### config.mk
export PLATFORM = asap7
export DESIGN_NAME = time_set_ctrl
export DESIGN_NICKNAME = d
export VERILOG_FILES = /design/src/rtl/time_set_ctrl_pkg.sv /design/src/rtl/time_set_ctrl_btn_conditioner.sv /design/src/rtl/time_set_ctrl.sv
export SDC_FILE = /design/constraint.sdc
export NUM_CORES = 1
export LEC_CHECK = 0
export BUFFER_PORTS_ARGS = -buffer_cell BUFx2_ASAP7_75t_R
export CAP_MARGIN = 20
export CORE_ASPECT_RATIO = 0.8
export CORE_MARGIN = 1.5
export CORE_UTILIZATION = 52
export CORNER = BC
export CTS_BUF_LIST = BUFx8_ASAP7_75t_R
export DETAILED_ROUTE_END_ITERATION = 16
export MAX_ROUTING_LAYER = M5
export PLACE_DENSITY = 0.77
export SYNTH_ARGS = -nofsm -noshare
export SYNTH_HDL_FRONTEND = slang
export SYNTH_SLANG_ARGS = --single-unit
### constraint.sdc
# times in ps, capacitances in fF
create_clock -name clk -period 245 [get_ports clk]
set_input_delay 12.25 -clock clk [delete_from_list [all_inputs] [get_ports clk]]
set_output_delay 12.25 -clock clk [all_outputs]
set_load 10 [all_outputs]
### src/rtl/time_set_ctrl_pkg.sv
// time_set_ctrl_pkg: shared state encoding, BCD limits, repeat defaults and BCD increment
//   Holds the setting-state enum, the hour/minute/second limits in packed BCD,
//   the default auto-repeat timing and the BCD increment-with-limit helper.
package time_set_ctrl_pkg;

    typedef enum logic [1:0] {
        RUN      = 2'b00,
        SET_HOUR = 2'b01,
        SET_MIN  = 2'b10,
        SET_SEC  = 2'b11
    } state_t;

    localparam logic [7:0] HOUR_MAX = 8'h23;
    localparam logic [7:0] MS_MAX   = 8'h59;

    localparam int DEF_REPEAT_DELAY = 500;
    localparam int DEF_REPEAT_RATE  = 100;

    // Anything that is not valid BCD, or is at/above the limit, rolls to 00.
    function automatic logic [7:0] bcd_inc(input logic [7:0] v, input logic [7:0] lim);
        return (v[7:4] > 4'd9 || v[3:0] > 4'd9 || v >= lim) ? 8'h00 :
               (v[3:0] == 4'd9) ? {v[7:4] + 4'd1, 4'h0} : v + 8'd1;
    endfunction

endpackage

### src/rtl/time_set_ctrl_btn_conditioner.sv
// btn_conditioner: button synchronizer, rising-edge detect and optional auto-repeat
//   clk     : system clock
//   rst_n   : asynchronous active-low clear
//   tick    : 1 kHz one-clk enable strobe used to time auto-repeat
//   btn     : asynchronous debounced button level
//   enable  : auto-repeat allowed (owner is in a state that accepts repeats)
//   clear   : restart the repeat timer (owner changed state this cycle)
//   pulse   : one-clk event for a new press or a repeat
module btn_conditioner
    import time_set_ctrl_pkg::*;
#(
    parameter bit REPEAT_EN    = 1'b0,
    parameter int REPEAT_DELAY = DEF_REPEAT_DELAY,
    parameter int REPEAT_RATE  = DEF_REPEAT_RATE
) (
    input  logic clk,
    input  logic rst_n,
    input  logic tick,
    input  logic btn,
    input  logic enable,
    input  logic clear,
    output logic pulse
);

    localparam int CW = $clog2(REPEAT_DELAY + 1);

    // sync[1:0] is the two-flop synchronizer; sync[2] is the previous synchronized level.
    logic [2:0]    sync;
    logic [CW-1:0] cnt;
    logic          held;
    logic          fire;

    assign held  = REPEAT_EN && sync[1] && enable && !clear;
    assign fire  = held && tick && cnt == CW'(REPEAT_DELAY - 1);
    assign pulse = (sync[1] && !sync[2]) || fire;

    // After the first repeat the counter reloads so the next fires REPEAT_RATE ticks later.
    always_ff @(posedge clk or negedge rst_n) begin
        if (!rst_n) begin
            sync <= '0;
            cnt  <= '0;
        end else begin
            sync <= {sync[1:0], btn};
            cnt  <= !held ? '0 : !tick ? cnt : fire ? CW'(REPEAT_DELAY - REPEAT_RATE) : cnt + CW'(1);
        end
    end

endmodule

### src/rtl/time_set_ctrl.sv
// time_set_ctrl: clock time-setting controller with mode/inc buttons and auto-repeat
//   clk                         : system clock
//   _CR                         : asynchronous active-low clear
//   tick_1k                     : 1 kHz one-clk enable strobe
//   btn_mode, btn_inc           : debounced button levels (asynchronous)
//   cur_hour, cur_min, cur_sec  : live packed BCD time
//   pre_hour, pre_min, pre_sec  : packed BCD preset values for the counters
//   PE                          : preset enable, high while editing
//   set_field                   : current state code (RUN/SET_HOUR/SET_MIN/SET_SEC)
module time_set_ctrl
    import time_set_ctrl_pkg::*;
#(
    parameter int REPEAT_DELAY = DEF_REPEAT_DELAY,
    parameter int REPEAT_RATE  = DEF_REPEAT_RATE
) (
    input  logic       clk,
    input  logic       _CR,
    input  logic       tick_1k,
    input  logic       btn_mode,
    input  logic       btn_inc,
    input  logic [7:0] cur_hour,
    input  logic [7:0] cur_min,
    input  logic [7:0] cur_sec,
    output logic [7:0] pre_hour,
    output logic [7:0] pre_min,
    output logic [7:0] pre_sec,
    output logic       PE,
    output logic [1:0] set_field
);

    state_t state;
    logic   mode_p;
    logic   inc_p;

    btn_conditioner #(.REPEAT_EN(1'b0)) u_mode (
        .clk    (clk),
        .rst_n  (_CR),
        .tick   (tick_1k),
        .btn    (btn_mode),
        .enable (1'b0),
        .clear  (1'b0),
        .pulse  (mode_p)
    );

    btn_conditioner #(
        .REPEAT_EN    (1'b1),
        .REPEAT_DELAY (REPEAT_DELAY),
        .REPEAT_RATE  (REPEAT_RATE)
    ) u_inc (
        .clk    (clk),
        .rst_n  (_CR),
        .tick   (tick_1k),
        .btn    (btn_inc),
        .enable (state != RUN),
        .clear  (mode_p),
        .pulse  (inc_p)
    );

    assign set_field = state;

    // A mode event outranks an inc event in the same cycle; the inc is dropped.
    always_ff @(posedge clk or negedge _CR) begin
        if (!_CR) begin
            state    <= RUN;
            PE       <= 1'b0;
            pre_hour <= 8'h00;
            pre_min  <= 8'h00;
            pre_sec  <= 8'h00;
        end else if (mode_p) begin
            state <= state_t'(state + 2'd1);
            PE    <= state != SET_SEC;
            if (state == RUN) begin
                pre_hour <= cur_hour;
                pre_min  <= cur_min;
                pre_sec  <= cur_sec;
            end
        end else if (inc_p) begin
            if (state == SET_HOUR) pre_hour <= bcd_inc(pre_hour, HOUR_MAX);
            if (state == SET_MIN)  pre_min  <= bcd_inc(pre_min, MS_MAX);
            if (state == SET_SEC)  pre_sec  <= bcd_inc(pre_sec, MS_MAX);
        end
    end

endmodule

==> results.ini <==
[clock_network]
htreeDepth=2
cts_buffers=5
clkTransAtPathRegs_ps=13
root_buffer=BUFx8
cts.sinks=42
cts_tree=built
clk_latency_ps=37
clockBufferDepth=2

[critical_path]
critPathLaunchType=flip-flop
timing.rr.start=u_inc.cnt[6]
worstSetupPathDepth=7
critical_path.top_delay_family=simple AND/OR/NAND/NOR gates
slowest_delay_ps=49
cp_slowest_cell=DFFASRHQNx1
end_kind=flip-flop
critPathKind=reg2reg
cp_cell_sequence=OR4x1, OR5x1, OR3x2, AO21x1, BUFx3, AOI221x1, AOI21x1
worstPathArrival_ps=268
cp.buffers_inverters=1
required_ps=275
r2r_cells=7
regToRegSetupSlack_ps=7
cp_max_fo=8
r2r_end=pre_hour[0]

[floorplan]
initial_utilization=0.536
fp-row-count=27
die_x_um=12.3
die_y_um=10.5
dieArea_um2=129
boundaryPins=56
core_um2=67.7

[finish]
multi_input_area_um2=17.4
diodes=0
regArea_um2=15.9
num-fill-cells=384
nets=405
drive_gt1_frac=0.347
areaGrowthSynthToFinish_pct=26.1

[routing]
ant_nets=0
vias=2933
wl_per_cell_um=1.82
first_pass_iters=4
wirelength_um=783
drt_iter0_drc=109
avgViaCountPerCell=6.81
drc_errors=0

[global_route]
grt_max_degree=43
grt_pass1_wl_um=1270
gr-total-overflow=0
grtUsageTotal=0.0951
grt_pass1_vias=2792

[hold_path]
hold_class=in2async

[timing]
setup_viol=0
fmax_mhz=4190
hold_slack_ps=-1.15
worst_slack_ps=6.60
worst_slew_pin_slew_ps=142
hold_violations=1
skew_ps=2.25
slew_headroom=0.557
rsz0062_at_grt=false
finalCriticalPeriod_ps=238
slew_violations=0
fin_tns_setup_ps=0
period_share=0.973

[power_and_ir_drop]
powerDensity_nw_per_um2=34400
p_total_mw=1.57
irDropWorstVdd_mv=9.90
p_leak_nw=21.1

[logic_synthesis]
synth_area_um2=36.3
synth_cell_types=30
ys_seq_elements=42
ys.warnings.count=1
syn_area_per_cell_um2=0.140
ys_seq_area_frac=0.439
synthCells=260

[placement]
dp_slack_ps=11.8
port_buffers=55
dp_hpwl_um=582
gp_congestion=0.564

[outcome]
status=finished, violations left
violations=hold timing

[flow_run]
drv_cap=0

[placed cells by master, fill, tap and decap left out, types with 8 or more instances in the layout]
cell type / Yosys / final
AND3x1: 13 / 13
BUFx3: 0 / 8
AO32x1: 23 / 23
AO21x1: 27 / 27
BUFx2: 11 / 73
NAND2x1: 9 / 9
TIEHIx1: 1 / 42
DFFASRHQNx1: 42 / 42
INVx1: 42 / 42
OA21x2: 14 / 14
[sequential cells by signal, indices dropped and copies added, names as in the netlist]
register	count
PE	1
u_inc.sync	3
u_mode.sync	3
u_inc.cnt	9
pre_sec	8
pre_min	8
set_field	2
pre_hour	8
[cell usage after synthesis]
master	number	share of area
BUFx2	11	0.022
NOR3x1	1	0.0044
AOI221x1	4	0.022
OA21x2	14	0.039
AOI21x1	7	0.022
AO22x1	6	0.022
OR3x1	7	0.017
AO32x1	23	0.074
AO221x1	3	0.012
NOR2x1	7	0.017
AND2x2	7	0.017
AOI211x1	2	0.0096
TIEHIx1	1	0.0012
XOR2x2	5	0.022
OR5x1	1	0.0032
AO21x1	27	0.065
DFFASRHQNx1	42	0.44
OR2x2	5	0.012
BUFx6f	2	0.0080
AO21x2	1	0.0028
OR4x1	5	0.014
AND4x1	1	0.0028
OA22x2	1	0.0040
INVx1	42	0.051
AND3x1	13	0.031
OAI21x1	4	0.013
OR3x2	1	0.0028
NAND2x1	9	0.022
XNOR2x2	2	0.0088
OA211x2	6	0.019
[power breakdown]
group	switching, mW	internal, mW
clock	0.0923	0.115
combinational	0.566	0.353
sequential	0.113	0.336
[cells by family after synthesis]
group / count (synthesis) / share of synthesized area
and+or+nand+nor: 57 / 0.143
AOI/OAI and AO/OA: 98 / 0.306
DFF: 42 / 0.439
buffers and inverters: 55 / 0.0807
other: 1 / 0.00120
xor gates and xnor gates: 7 / 0.0309
[routing by layer]
layer	routed length (um)	part of all wire	GRT usage
M7	0	0	-
M6	0	0	-
M5	30	0.038	0.0232
M4	85	0.11	0.0232
M3	375	0.48	0.142
M2	292	0.37	0.168
[worst reg2reg max path: stages, from the launching register on]
cell,delay [ps]
DFFASRHQNx1,49
OR4x1,31
OR5x1,38
OR3x2,32
AO21x1,33
BUFx3,25
AOI221x1,14
AOI21x1,9
[worst max-delay path by stage]
| stage | start | endpoint |
|---|---|---|
| after floorplan | u_inc.cnt[4] | pre_min[5] |
| after global placement | u_inc.cnt[6] | pre_hour[0] |
| after detailed placement | u_inc.cnt[6] | pre_hour[0] |
| after CTS | u_inc.cnt[6] | pre_hour[0] |
| after global routing | u_inc.cnt[6] | pre_hour[0] |
| final | u_inc.cnt[6] | pre_hour[0] |
[through the flow]
stage / std cells / hold slack, ps / instance area, um^2 / utilization
detailed placement: 405 / 13.4 / 43.3 / 0.639
CTS: 430 / 0.475 / 45.7 / 0.675
finish: 431 / -1.15 / 45.8 / 0.676
floorplan: 301 / -4.65 / 38.1 / -
global route: 431 / 0.675 / 45.8 / 0.676
global placement: 405 / 13.3 / 43.3 / 0.639
[area by class of cell]
type	instances	share of cell area
Clock inverter	2	0.00318
Clock buffer	6	0.0229
Multi-Input combinational cell	162	0.380
Timing Repair Buffer	81	0.131
Tie cell	42	0.0401
Inverter	42	0.0401
Sequential cell	42	0.348
Tap cell	54	0.0344
[what timing repair did]
item	CTS	global route
hold endpoints to repair	13	1
hold buffers	17	1
setup buffers	0	0
gates resized for setup	0	0
Power figures use the tool's default switching activity.
